[src/rtl/masked_xor_pipe.sv]
// Share-wise XOR of two Boolean-masked operands through an elastic valid/ready pipeline.
// Optional mask refresh with fresh randomness when MASK_REFRESH_EN is defined.
module masked_xor_pipe #(
  parameter int unsigned N      = 64,
  parameter int unsigned NS     = 2,
  parameter int unsigned STAGES = 1
) (
  input  logic                clk,
  input  logic                rst_n,
  input  logic                in_valid,
  output logic                in_ready,
  input  logic [NS*N-1:0]     a,
  input  logic [NS*N-1:0]     b,
`ifdef MASK_REFRESH_EN
  input  logic [(NS-1)*N-1:0] rnd,
`endif
  output logic                out_valid,
  input  logic                out_ready,
  output logic [NS*N-1:0]     out
);

  localparam int unsigned W = NS * N;

  logic [W-1:0]      mask;
  logic [W-1:0]      xor_res;
  logic [STAGES-1:0] stage_valid;
  logic [STAGES-1:0] load;
  logic [W-1:0]      stage_data [STAGES];

`ifdef MASK_REFRESH_EN
  // Shares 0..NS-2 take one rnd share each; the last share absorbs all of them so the
  // unmasked value is preserved.
  always_comb begin
    mask = '0;
    for (int unsigned i = 0; i < NS - 1; i++) begin
      mask[i*N +: N]      = rnd[i*N +: N];
      mask[(NS-1)*N +: N] = mask[(NS-1)*N +: N] ^ rnd[i*N +: N];
    end
  end
`else
  assign mask = '0;
`endif

  // Bitwise, so every result bit only sees the same bit of its own share lane.
  assign xor_res = a ^ b ^ mask;

  // A stage loads when empty or when its successor loads; out_ready feeds the last stage.
  always_comb begin
    logic nxt;
    nxt  = out_ready;
    load = '0;
    for (int k = STAGES - 1; k >= 0; k--) begin
      load[k] = ~stage_valid[k] | nxt;
      nxt     = load[k];
    end
  end

  for (genvar g = 0; g < STAGES; g++) begin : g_stage
    logic         src_valid;
    logic [W-1:0] src_data;
    logic         valid_q, valid_d;
    logic [W-1:0] data_q, data_d;

    if (g == 0) begin : g_head
      assign src_valid = in_valid;
      assign src_data  = xor_res;
    end else begin : g_body
      assign src_valid = stage_valid[g-1];
      assign src_data  = stage_data[g-1];
    end

    // Data only moves on a real load, so stalled or bubble stages keep their lanes quiet.
    always_comb begin
      valid_d = valid_q;
      data_d  = data_q;
      if (load[g]) begin
        valid_d = src_valid;
        if (src_valid) data_d = src_data;
      end
    end

    always_ff @(posedge clk or negedge rst_n) begin
      if (!rst_n) begin
        valid_q <= 1'b0;
        data_q  <= '0;
      end else begin
        valid_q <= valid_d;
        data_q  <= data_d;
      end
    end

    assign stage_valid[g] = valid_q;
    assign stage_data[g]  = data_q;
  end

  assign in_ready  = load[0];
  assign out_valid = stage_valid[STAGES-1];
  assign out       = stage_data[STAGES-1];

endmodule

[config.mk]
export PLATFORM = ihp-sg13g2
export DESIGN_NAME = masked_xor_pipe
export DESIGN_NICKNAME = d
export VERILOG_FILES = /design/src/rtl/masked_xor_pipe.sv
export SDC_FILE = /design/constraint.sdc
export NUM_CORES = 1
export LEC_CHECK = 0
export BUFFER_PORTS_ARGS = -buffer_cell sg13g2_buf_2
export CAP_MARGIN = 5
export CELL_PAD_IN_SITES_DETAIL_PLACEMENT = 1
export CELL_PAD_IN_SITES_GLOBAL_PLACEMENT = 1
export CORE_MARGIN = 20
export CORE_UTILIZATION = 33
export DETAILED_ROUTE_END_ITERATION = 7
export PLACE_DENSITY = 0.75
export SLEW_MARGIN = 25
export SYNTH_ARGS = -nofsm -noshare
export SYNTH_HDL_FRONTEND = slang
export SYNTH_SLANG_ARGS = --single-unit
export TNS_END_PERCENT = 100
[constraint.sdc]
create_clock -name clk -period 0.8 [get_ports clk]
set_input_delay 0.16 -clock clk [delete_from_list [all_inputs] [get_ports clk]]
set_output_delay 0.16 -clock clk [all_outputs]
set_load 0.05 [all_outputs]
[After elaboration in Yosys (flattened, before gate mapping)]
Index checks and enable logic that the tools add are counted.
Word-level totals
  register bits: 129
  word-level logic and storage cells: 6
Operators by class
  bitwise gates (word level): 3
  reductions and logical operators: 1
Operators with widths (number)
  $xor A128 B128 Y128: 1
  $reduce_and A2 Y1: 1
  $not A1 Y1: 1
  $or A1 B1 Y1: 1

[Longest topological paths before layout]
Gate-level depths: netlist (run 1).
  depth after elaboration: 3
  depth in mapped cells: 5

[Worst setup path after synthesis (run 1)]
OpenSTA, ideal clock, no wires.
  path type: reg-to-reg
  start point: register g_stage[0].valid_q (netlist: out_valid)
  end point: register g_stage[0].data_q[100] (netlist: out[100])
  arrival time: 1046 ps
  required time: 677 ps
  setup slack: -369 ps
  cell stages (with the launch flop): 6
  period minus slack after synthesis: 1169 ps
  path through: dfrbpq_1 -> nand2b_2 -> nand2_2 -> buf_16 -> buf_16 -> mux2_1
Between the ends
  cells in the longest elaborated chain, start to end: 3
Ends and longest elaborated chain
  from (decl): line 61  | logic valid_q, valid_d;
  from (signal assigned): line 87  | valid_q <= valid_d;
  $not A1 Y1: line 53  | load[k] = ~stage_valid[k] | nxt;
  $or A1 B1 Y1: line 53
  named net in_ready: line 11  | output logic in_ready,
  $reduce_and A2 Y1 (no line)
  to (signal assigned): line 88  | data_q <= data_d;
  to (decl): line 62  | logic [W-1:0] data_q, data_d;
The timed path passes the listed nets, and every way through them passes these cells.
A chain may end at the register's enable or synchronous reset.

[Worst setup path after layout (run 1)]
  start point: register g_stage[0].valid_q (netlist: out_valid)
  end point: register g_stage[0].data_q[88] (netlist: out[88])
Between the ends
  cells in the longest elaborated chain, start to end: 3
Ends and longest elaborated chain (line)
  $not A1 Y1: 53
  $or A1 B1 Y1: 53
  $reduce_and A2 Y1 (no line)
Every way passes these cells.

==> results of run 1 <==
-- worst paths after layout --
path	endpoint	slack [ns]	depth (start not counted)
hold reg to reg	out[63]	0.33	1
max in group asynchronous	out[44]	0.27	4
setup / recovery	out[88]	-0.17	8
hold / removal	out[63]	0.04	3
setup reg to reg	out[88]	-0.17	8
min in group asynchronous	out[118]	0.18	2
-- cell families after synthesis --
kind of cell / Yosys count / synth area share
multiplexers: 128 / 0.209
AND/OR/NAND/NOR: 3 / 0.00310
flip-flops: 129 / 0.569
XOR/XNOR: 128 / 0.167
buffers and inverters: 14 / 0.0513
-- flip-flops by register name (all words and copies together), names as in the netlist --
register	cells
out	128
out_valid	1
-- layout make-up --
cell class / instances / area [um2] / area share
clock inverter: 1 / 5.44 / 0.000267
timing repair buffer: 579 / 8120 / 0.398
sequential: 129 / 6550 / 0.321
clock buffer: 50 / 1510 / 0.0741
multi-input combinational: 259 / 4210 / 0.207
-- layer usage --
| layer | part of all wire | up-vias |
|---|---|---|
| Metal1 | - | 2705 |
| Metal4 | 0.0089 | 0 |
| Metal5 | 0 | - |
| Metal3 | 0.40 | 37 |
| Metal2 | 0.59 | 2503 |
-- per-stage QoR --
stage                     worst slack, ns  instances  TNS (ns)  instance area (um2)  utilization
final                              -0.173       1018    -18.72                20400        0.628
after global routing               -0.221       1018    -29.45                20400        0.628
after global placement             -0.216        835    -23.33                14800        0.455
after floorplan                    -0.244        402    -30.37                11100            -
after detailed placement           -0.432        839    -31.61                14800        0.456
after CTS                          -0.169        971    -18.78                19900        0.613
-- cells in the mapped netlist --
cell type	number
sg13g2_dfrbpq_1	129
sg13g2_buf_16	11
sg13g2_buf_8	3
sg13g2_nand2b_2	1
sg13g2_nand2_2	1
sg13g2_nand2b_1	1
sg13g2_xor2_1	128
sg13g2_mux2_1	128
-- tightest hold or removal path: cells and delay by family --
kind                   cells  cell delay [ns]
XOR/XNOR                   1             0.05
buffers and inverters      1             0.05
multiplexers               1             0.10
-- where the power goes --
part | internal [uW] | switching [uW] | total [uW]
logic | 4310 | 3680 | 7990
clock network | 5940 | 2420 | 8360
registers | 10500 | 684 | 11200
-- what timing repair did --
item	4_1_cts	5_1_grt
hold buffers	1	0
hold endpoints to repair	1	0
setup buffers	80	47
endpoints found under the setup margin	258	258
resized for setup	452	16
==> impl_summary.md, run 1 <==
Run status
The final reports fail on fanout limit, setup timing. The flow ran to the end, but the final reports show violations.

Logic synthesis
Counting every instance in the synthesized netlist gives around 400. For this run, the number of Yosys warnings is 1. The mapped netlist covers ~11000 um2.

The largest area contributor in the synthesized netlist is sg13g2_dfrbpq_1. Of the post-synthesis cell area, the dominant cell type holds 0.569. The mean instance size in the synthesized netlist is 27.6 um2. Yosys attributes the largest share of cell area to sg13g2_dfrbpq_1 57%, sg13g2_mux2_1 21%, sg13g2_xor2_1 17%. The count of distinct cell types in the synthesized netlist is 8. After synthesis the netlist holds a flip-flop and latch count of 129.

Of the synthesized area, sequential elements account for 0.569. Synthesis produced a netlist with a net count of 662.

Global route
Metal2 is the most crowded layer. For this run, global-route usage on Metal2 was measured as 0.264. The number of global-route vias before repair is between 5000 and 6000. After global routing the overflow that remains totals 0. The number of antenna violations at the first check in global routing is 0. Entering global routing, the biggest net connects 17 pins.

For this run, global-route usage on Metal4 was measured as 0. For this run, global-route usage on Metal3 was measured as 0.142. The overall track demand over capacity in global routing is 0.0982.

The global-route wire length before repair is around 53000 um.

Critical path
The largest single stage delay on the critical path is about 0.19 ns. The worst endpoint required time is between 1 and 1.5 ns. At the worst endpoint, the arrival time is ~1.2 ns.

By startpoint and endpoint, the worst setup path is classified as flop to flop. The kind of end point of the critical path is a flop. The worst register-to-register path begins at out_valid. The first element of the critical path is out_valid. The worst setup path is launched from a flop. The largest individual stage delay along the critical path comes from the cell sg13g2_dfrbpq_2.

Grouping stages by cell kind, the critical path spends the most delay in buffers and inverters. Walking the worst path, the cells encountered are nand2b_2 -> buf_2 -> nand2_2 -> buf_8 -> buf_8 -> buf_16 -> buf_16 -> mux2_1. The number of buffers and inverters on the critical path is 5. Along the worst path, the maximum fanout reaches 8.

Route
The routed design uses approximately 340 um of Metal4 wire. The DRC violations left is 0. The count of antenna-violating nets left after detailed routing is 0. After detailed routing, the average wire length per cell comes to 37.5 um. In the detailed route, the total length drawn on Metal3 is between 15000 and 20000 um. In the final routing, the length of wire on Metal2 measures between 20000 and 25000 um. Using the TritonRoute via totals, the vias-per-cell ratio works out to 5.15.

For this block, the routed nets add up to ~38000 um of wire. The first detailed-routing pass took 4 iterations. The number of DRC violations after detailed-routing iteration 0 is 186. The total vias in the final route is roughly 5200.

Placement
At the end of routability-driven placement, the weighted congestion stood at approximately 0.62. Buffers placed on the I/O ports in this run total a little under 400. The HPWL reported at the end of detailed placement is 25900 um.

Die
The tap cell count is 0. In this run the count of I/O pins placed on the die edge is 390. The die is between 200 and 250 um tall. The initial utilization of the core area, before any placement, comes to 0.342. The number of cell rows is 47.

The placeable core region is ~32000 um2. In this run the horizontal extent of the chip is approximately 220 um. The die covers around 50000 um2.

Timing
After layout, the minimum clock period comes to roughly 1 ns. The actual slew at the worst max-slew pin is between 0.2 and 0.25 ns. The worst setup slack after layout is -0.173 ns. Setup repair after global routing could not meet its margin everywhere. For the final database, setup skew stands at 0.00556 ns. Based on the critical path, the design can be clocked at up to around 1.0 GHz. The final number of max-transition violations came to 0.

The worst relative slew slack is 0.906. The max-fanout violation count is 1. The final period utilization is 1.22. The hold violation count in the final report is 0. The final hold slack is 0.0382 ns. The final setup violation count is about 260.

Finish
From synthesis to final layout, the design area changed by 83.8%. The library cells used most frequently in the layout, excluding fill and tap cells, are 273 x sg13g2_buf_2, 183 x sg13g2_buf_8, 129 x sg13g2_buf_1, 129 x sg13g2_dfrbpq_2. After the last flow step, the layout net total stands at ~1300. The most common cell after layout, fill and taps aside is sg13g2_buf_2. The filler cells instantiated in the layout total about 1800.

0 antenna diodes ended up in the layout. In the final layout, the share of cells above drive strength 1 is 0.619.

Clock network
The clock-pin slew on the worst setup and hold paths is 0.02 ns. The master cell of the clock root buffer is sg13g2_buf_8. The longest clock path from root to sink contains 3 buffers. For the worst-skew pair, the clock arrives at the later sink with an insertion delay of approximately 0.37 ns. TritonCTS built the clock tree. The H-tree was split into 5 levels. The CTS sink count is 129. In this run, CTS created clock tree buffers numbering 49.

Min path
In this run the most critical hold path is launched from b[63]. The path class of the tightest hold or removal check is input port to flop.

Power
For this design the ratio of total power to cell area is ~1300 nW/um2. The largest vdd supply drop is between 15 and 20 mV. The total power of the final layout is approximately 28000 uW. Summed over all cells, the static leakage comes to slightly above 0.9 uW.

Run
The max capacitance violation total is 0.
No activity file was read; power rests on OpenSTA's default activity.
==> run 2, diff against run 1 <==
Settings changed: GPL_TIMING_DRIVEN set to 0.
==> impl_summary.md, run 2 (synthesis results as in run 1) <==
Placement
The HPWL reported at the end of detailed placement is 26400 um (+2.2%). The cell area after placement is 14900 um2 (+0.69%). The final RePlAce weighted congestion came to 0.631 (+1.5%). The post-placement worst setup slack is -1.10 ns (-0.670 ns). The number of port buffers is 389 (unchanged).

Critical path
The capture instance of the worst register-to-register path is out[14]. In this run the critical register-to-register path is launched from out_valid. By startpoint and endpoint, the worst setup path is classified as flop to flop. The slack of the worst reg-to-reg path was -0.17 ns (about the same). The slowest stage cell on the critical path is sg13g2_dfrbpq_2. The endpoint arrival time on the critical path came to 1.22 ns (about the same). The library cell appearing most often on the critical path is sg13g2_buf_16. The largest stage delay on the critical path is 0.19 ns (about the same). The biggest fanout along the worst timing path is 8 (unchanged). The kind of end point of the critical path is a flop. The logic depth of the worst register-to-register path came to 7 (-1).

The startpoint class of the critical path is a flop. Walking the worst path, the cells encountered are nand2b_2 -> nand2_2 -> buf_16 -> buf_1 -> buf_16 -> buf_16 -> mux2_1. The worst endpoint required time was 1.05 ns (about the same). The most critical setup path has its startpoint at out_valid.

Timing
The worst setup slack after layout came to -0.173 ns (-0.000686 ns). Setup repair after global routing could not meet its margin everywhere. The actual slew at the worst max-slew pin is 0.255 ns (+0.0204 ns). The final number of max-transition violations came to 0 (unchanged).

The worst-case clock skew is 0.00663 ns (+0.00106 ns). The final period utilization is 1.22 (about the same). The achievable frequency is 1.03 GHz (about the same). The final hold slack is 0.0427 ns (+0.00457 ns).

The worst relative slew slack is 0.898 (-0.00812). The final setup violation count came to 245 (-4.7%). The hold violation count in the final report is 0 (unchanged). The max-fanout violation count is 1 (unchanged). The minimum period implied by the final worst setup slack is 0.973 ns (+0.000686 ns).

Finish
From synthesis to final layout, the design area changed by 84.7%. The number of nets in the layout came to 1262 (-1.3%). The top cell types in the final layout, fill and taps aside, are 266 x sg13g2_buf_2, 170 x sg13g2_buf_8, 128 x sg13g2_xor2_1, 128 x sg13g2_mux2_1, 126 x sg13g2_dfrbpq_2. The flip-flop count of the largest register after layout is 128 (unchanged).

The layout cell share with drive strength beyond 1 was 0.617 (-0.00209). The final design utilization is 0.631 (+0.00318). The number of antenna repair diodes came to 0 (unchanged).

The post-route cell area is 20500 um2 (+0.51%). The library cell used most frequently in the layout, excluding fill and tap cells, is sg13g2_buf_2.

Clock network
The CTS sink count is 129 (unchanged). The later-pin clock latency in the skew report is 0.37 ns (about the same). The CTS buffer count is 49 (unchanged).

The total number of H-tree levels was 5 (unchanged). TritonCTS built the clock tree. Clock tree synthesis selected as its root buffer the cell sg13g2_buf_8. The buffer depth of the longest clock path was 3 (unchanged). The clock-pin slew on the worst setup and hold paths was 0.03 ns (about the same).

Power
The power density relative to cell area is 1340 nW/um2 (-0.50%). The leakage power summed over all cells is 0.916 uW (about the same). The largest vdd supply drop is 25.0 mV (+45%).

The total power of the final layout is 27500 uW (about the same).

Die
The die outline area is 49900 um2 (unchanged). The effective utilization at floorplan is 0.342 (unchanged). The number of I/O pins was 390 (unchanged). The vertical die dimension is 223 um (unchanged). The width of the die is 223 um (unchanged). The number of cell rows is 47 (unchanged). The tap cell count was 0 (unchanged).

The placeable core region came to 32500 um2 (unchanged).

Run status
The flow ran to the end, but the final reports show violations. The final reports fail on fanout limit, setup timing.

Route
The post-detailed-route via-to-cell ratio came to 5.18 (+0.45%). The count of antenna-violating nets left after detailed routing was 0 (unchanged). The length of routed Metal3 wiring is 15700 um (+3.2%).

The total iterations of the first detailed-routing run is 4 (unchanged). The number of DRC violations after detailed-routing iteration 0 was 169 (-9.1%). The final routed wirelength across all metal layers is 37300 um (-2.4%).

The wire length on Metal4 was 457 um (+35%). The total vias in the final route came to 5186 (-1.1%). The routed length on Metal2 is 21100 um (-6.7%).

The DRC violations left is 0 (unchanged). The wire length per cell is 37.2 um (-0.80%).

Min path
The startpoint identified for the worst hold timing path is b[61]. The worst hold path depth is 3 (unchanged). For hold timing, the worst endpoint is out[61]. The min-delay analysis places its worst path in the category input port to flop.

Global route
The number of global-route vias before repair is 5751 (-1.8%). The global-route wire length before repair was 50900 um (-4.1%). The maximum number of pins on one net before global-route repair was 17 (unchanged). The total congestion overflow after global routing is 0 (unchanged).

The overall track demand over capacity in global routing is 0.0943 (-0.00388). The number of antenna violations at the first check in global routing was 0 (unchanged).

Run
The max capacitance violation total was 0 (unchanged).
[run 2: power breakdown]
group          internal, uW  switching, uW
Sequential            10500            681
Clock                  5930           2480
Combinational          4340           3610
Total                 20800           6770
[run 2: timing repair]
item | in CTS | in global routing
setup buffers | 78 | 48
hold endpoints to repair | 1 | 1
pin swaps | 1 | 1
endpoints found under the setup margin | 284 | 272
resized for setup | 466 | 16
[run 2: per-stage QoR]
step | cells | TNS, ns
2_1_floorplan | 402 | -30.37
3_3_place_gp | 791 | -167.88
3_5_place_dp | 828 | -137.80
4_1_cts | 956 | -20.90
5_1_grt | 1002 | -28.70
6_report | 1002 | -16.83
[run 2: area by class of cell]
class                   count  area, um2
fillers                  1837      12000
repair buffers            551       7690
flip-flops and latches    129       6550
multi-input cells         259       4210
clock buffers              50       1510
plain buffers              12        544
clock inverters             1       5.44
[run 2: critical path: cells and delay by family (launching register included)]
family	cells	cell delay, ns
muxes	1	0.16
DFF	1	0.19
and+or+nand+nor	2	0.13
buffers and inverters	4	0.37
[run 2: how the worst max path moves through the flow]
| stage | end | slack (ns) | depth (start not counted) |
|---|---|---|---|
| floorplan | out[100] | -0.24 | 5 |
| global placement | out[29] | -1.27 | 1 |
| detailed placement | out[88] | -1.10 | 8 |
| CTS | out[98] | -0.18 | 7 |
| global route | out[14] | -0.22 | 7 |
| finish | out[14] | -0.17 | 7 |
[run 2: routing by layer]
metal,global-route usage,up-vias,share of wire
Metal1,-,2673,-
Metal2,0.241,2469,0.57
Metal3,0.147,44,0.42
Metal4,0,0,0.012
Metal5,0,-,0
==> run 3, diff against run 2 <==
Settings changed: ABC_AREA set to 1, CORE_UTILIZATION 33 to 34.
==> impl_summary.md, run 3 <==
Run status
The flow ran to the end, but the final reports show violations. The checks that failed: fanout limit, setup timing.

Die
The vertical die dimension was 239 um (+7.1%). The effective utilization at floorplan is 0.352 (+0.0104). The placeable core region is 38300 um2 (+18%). The number of cell rows was 51 (+8.5%). The number of I/O pins is 390 (unchanged). The width of the die is 239 um (+7.1%).

The tap cell count was 0 (unchanged). The die outline area was 57200 um2 (+15%).

Min path
The tightest min-delay check is of the input port to flop type.

Route
The total vias in the final route came to 6963 (+34%). The count of antenna-violating nets left after detailed routing is 0 (unchanged). The wire length per cell came to 35.0 um (-5.8%).

The post-detailed-route via-to-cell ratio is 5.06 (-2.3%). The final routed wirelength across all metal layers is 48200 um (+29%). The total iterations of the first detailed-routing run is 4 (unchanged). The DRC violations left came to 0 (unchanged).

The number of DRC violations after detailed-routing iteration 0 is 317 (+88%).

Placement
The cell area after placement is 17400 um2 (+17%). The HPWL reported at the end of detailed placement is 31300 um (+18%). The post-placement worst setup slack is -1.06 ns (+0.0463 ns). The number of port buffers was 389 (unchanged). The final RePlAce weighted congestion is 0.626 (-0.68%). The placed instance count is 1115 (+35%).

Timing
Setup repair after global routing could not meet its margin everywhere. The actual slew at the worst max-slew pin was 0.288 ns (+0.0334 ns). The achievable frequency is 1.05 GHz (+1.8%). The worst-case clock skew is 0.00601 ns (-0.000613 ns). The final number of max-transition violations was 0 (unchanged).

The final setup violation count is 257 (+4.9%). The max-fanout violation count is 1 (unchanged). The worst setup slack after layout is -0.156 ns (+0.0171 ns). The final period utilization is 1.20 (-0.0214). The hold violation count in the final report is 0 (unchanged). The worst relative slew slack was 0.885 (-0.0133).

The minimum period implied by the final worst setup slack is 0.956 ns (-0.0171 ns).

Logic synthesis
The count of distinct cell types in the synthesized netlist was 8 (unchanged). The total number of yosys warnings was 1 (unchanged). The largest area contributor in the synthesized netlist is sg13g2_dfrbpq_1. The most used flip-flop cell after synthesis is sg13g2_dfrbpq_1.

The mean instance size in the synthesized netlist is 20.0 um2 (-28%). The instance count of the mapped netlist is 675 (+68%). The total nets after synthesis came to 935 (+41%). The register bit total from synthesis is 129 (unchanged). The total standard cell area after synthesis is 13500 um2 (+21%). The area share of the leading cell type in the synthesized netlist is 0.468 (-0.101). The fraction of the yosys area taken by sequential cells is 0.468 (-0.101).

By area the synthesized netlist is led by sg13g2_dfrbpq_1 47%, sg13g2_nand2_2 28%, sg13g2_xor2_1 14%. Sorting the synthesized cells by how often they occur yields 342 x sg13g2_nand2_2, 129 x sg13g2_dfrbpq_1, 128 x sg13g2_xor2_1. The library cell with the highest instance count after synthesis is sg13g2_nand2_2.

Global route
The number of antenna violations at the first check in global routing is 0 (unchanged). The maximum number of pins on one net before global-route repair is 17 (unchanged). The overall track demand over capacity in global routing came to 0.103 (+0.00895). The total congestion overflow after global routing was 0 (unchanged). The number of global-route vias before repair was 7503 (+30%). The global-route wire length before repair was 65000 um (+28%).

Finish
The final design utilization came to 0.640 (+0.00835). The number of nets in the layout is 1637 (+30%). The flip-flop count of the largest register after layout is 128 (unchanged). The area added between synthesis and finish is 81.7%. Leaving out fill and tap cells, the most frequent cell in the layout is sg13g2_nand2_2. The count of non-filler cells in the finished layout is 1377 (+37%). The number of filler instances in the final layout is 2259 (+23%).

The number of antenna repair diodes came to 0 (unchanged). The post-route cell area is 24500 um2 (+19%). In the layout the commonest cells are 380 x sg13g2_nand2_2, 269 x sg13g2_buf_2, 196 x sg13g2_buf_1.

The layout cell share with drive strength beyond 1 is 0.756 (+0.139).

Critical path
The largest individual stage delay along the critical path comes from the cell sg13g2_dfrbpq_2. The startpoint class of the critical path is a flop. The setup path with the least slack is of type flop to flop. The endpoint arrival time on the critical path is 1.20 ns (-0.02 ns).

The worst endpoint required time is 1.05 ns (about the same). The kind of end point of the critical path is a flop. The largest stage delay on the critical path is 0.20 ns (about the same).

The critical path goes through nand2_2 -> nand2_2 -> buf_16 -> buf_16 -> buf_16 -> buf_16 -> nand2_2 -> nand2_2. The biggest fanout along the worst timing path is 8 (unchanged).

Power
The power density relative to cell area is 1120 nW/um2 (-16%). The clock network fraction of design power is 0.310 (+0.005). The fraction of power spent switching nets is 0.260 (+0.0138). The total internal power came to 20400 uW (-1.7%). The portion of total power attributed to combinational logic is 0.300 (+0.011). The leakage power summed over all cells came to 1.05 uW (+15%). The proportion of power drawn by flip-flops and latches came to 0.390 (-0.016). The reported net switching power is 7150 uW (+5.7%). The largest vdd supply drop is 42.5 mV (+70%).

Clock network
The clock-pin slew on the worst setup and hold paths is 0.03 ns (about the same). The total number of H-tree levels was 5 (unchanged). The buffer depth of the longest clock path is 3 (unchanged).

The CTS buffer count came to 49 (unchanged). The CTS sink count is 129 (unchanged). The later-pin clock latency in the skew report was 0.37 ns (about the same). Clock tree synthesis selected as its root buffer the cell sg13g2_buf_8. The TritonCTS clock tree is built.

Run
The max capacitance violation total is 0 (unchanged).
## run 3: final cells by class
cell class              instances  area (um2)  share of cell area
inverters                       2        21.8            0.000888
flip-flops and latches        129        6550               0.267
clock inverters                 1        5.44            0.000222
clock buffers                  50        1510              0.0617
plain buffers                  25        1090              0.0445
multi-input cells             516        6060               0.247
repair buffers                654        9260               0.378
## run 3: logic make-up after synthesis
group | synth area share
buffers and inverters | 0.0925
flip-flops | 0.468
AND/OR/NAND/NOR | 0.300
AO/OA/AOI/OAI | 0.00108
XOR/XNOR | 0.138
## run 3: worst max-delay path: cells and delay by family (launching register included)
| family | cells | cell delay (ns) |
|---|---|---|
| AND/OR/NAND/NOR | 4 | 0.25 |
| flip-flops | 1 | 0.20 |
| buffers and inverters | 4 | 0.37 |
## run 3: power groups by stage
stage	clock network, uW	registers, uW	logic, uW
after global routing	8950	10800	8640
after floorplan	0	12000	1730
after detailed placement	0	10400	5360
after CTS	8450	10700	7710
after global placement	0	10400	5190
final	8540	10700	8270
## run 3: final timing paths
kind | from | to | slack (ns) | cells past startpoint
max in group asynchronous | rst_n | out[103] | 0.08 | 4
worst max-delay path | out_valid | out[69] | -0.16 | 8
worst min-delay path | b[56] | out[56] | 0.01 | 4
min in group asynchronous | rst_n | out[83] | 0.21 | 2
worst max register to register | out_valid | out[69] | -0.16 | 8
worst min register to register | out[75] | out[75] | 0.30 | 2
## run 3: routing by layer
metal   track usage  routed length (um)  share of wire
Metal4     0.000754                 644          0.013
Metal5            0                   0              0
Metal2        0.258               26600           0.55
Metal3        0.164               21000           0.44
## run 3: what timing repair did
item / 4_1_cts / 5_1_grt
resized for setup: 550 / 39
endpoints found under the setup margin: 306 / 259
pin swaps: 35 / 95
hold buffers: 3 / 0
cloned: 0 / 0
setup buffers: 142 / 73
endpoints found under the hold margin: 3 / 0
## run 3: per-stage QoR
stage | hold slack, ns | total power, uW | setup TNS, ns
floorplan | 0.252 | 13700 | -22.33
global placement | 0.274 | 15600 | -169.32
detailed placement | 0.277 | 15800 | -137.80
CTS | 0.00297 | 26900 | -14.27
global route | -0.00646 | 28400 | -26.41
finish | 0.0113 | 27600 | -15.75
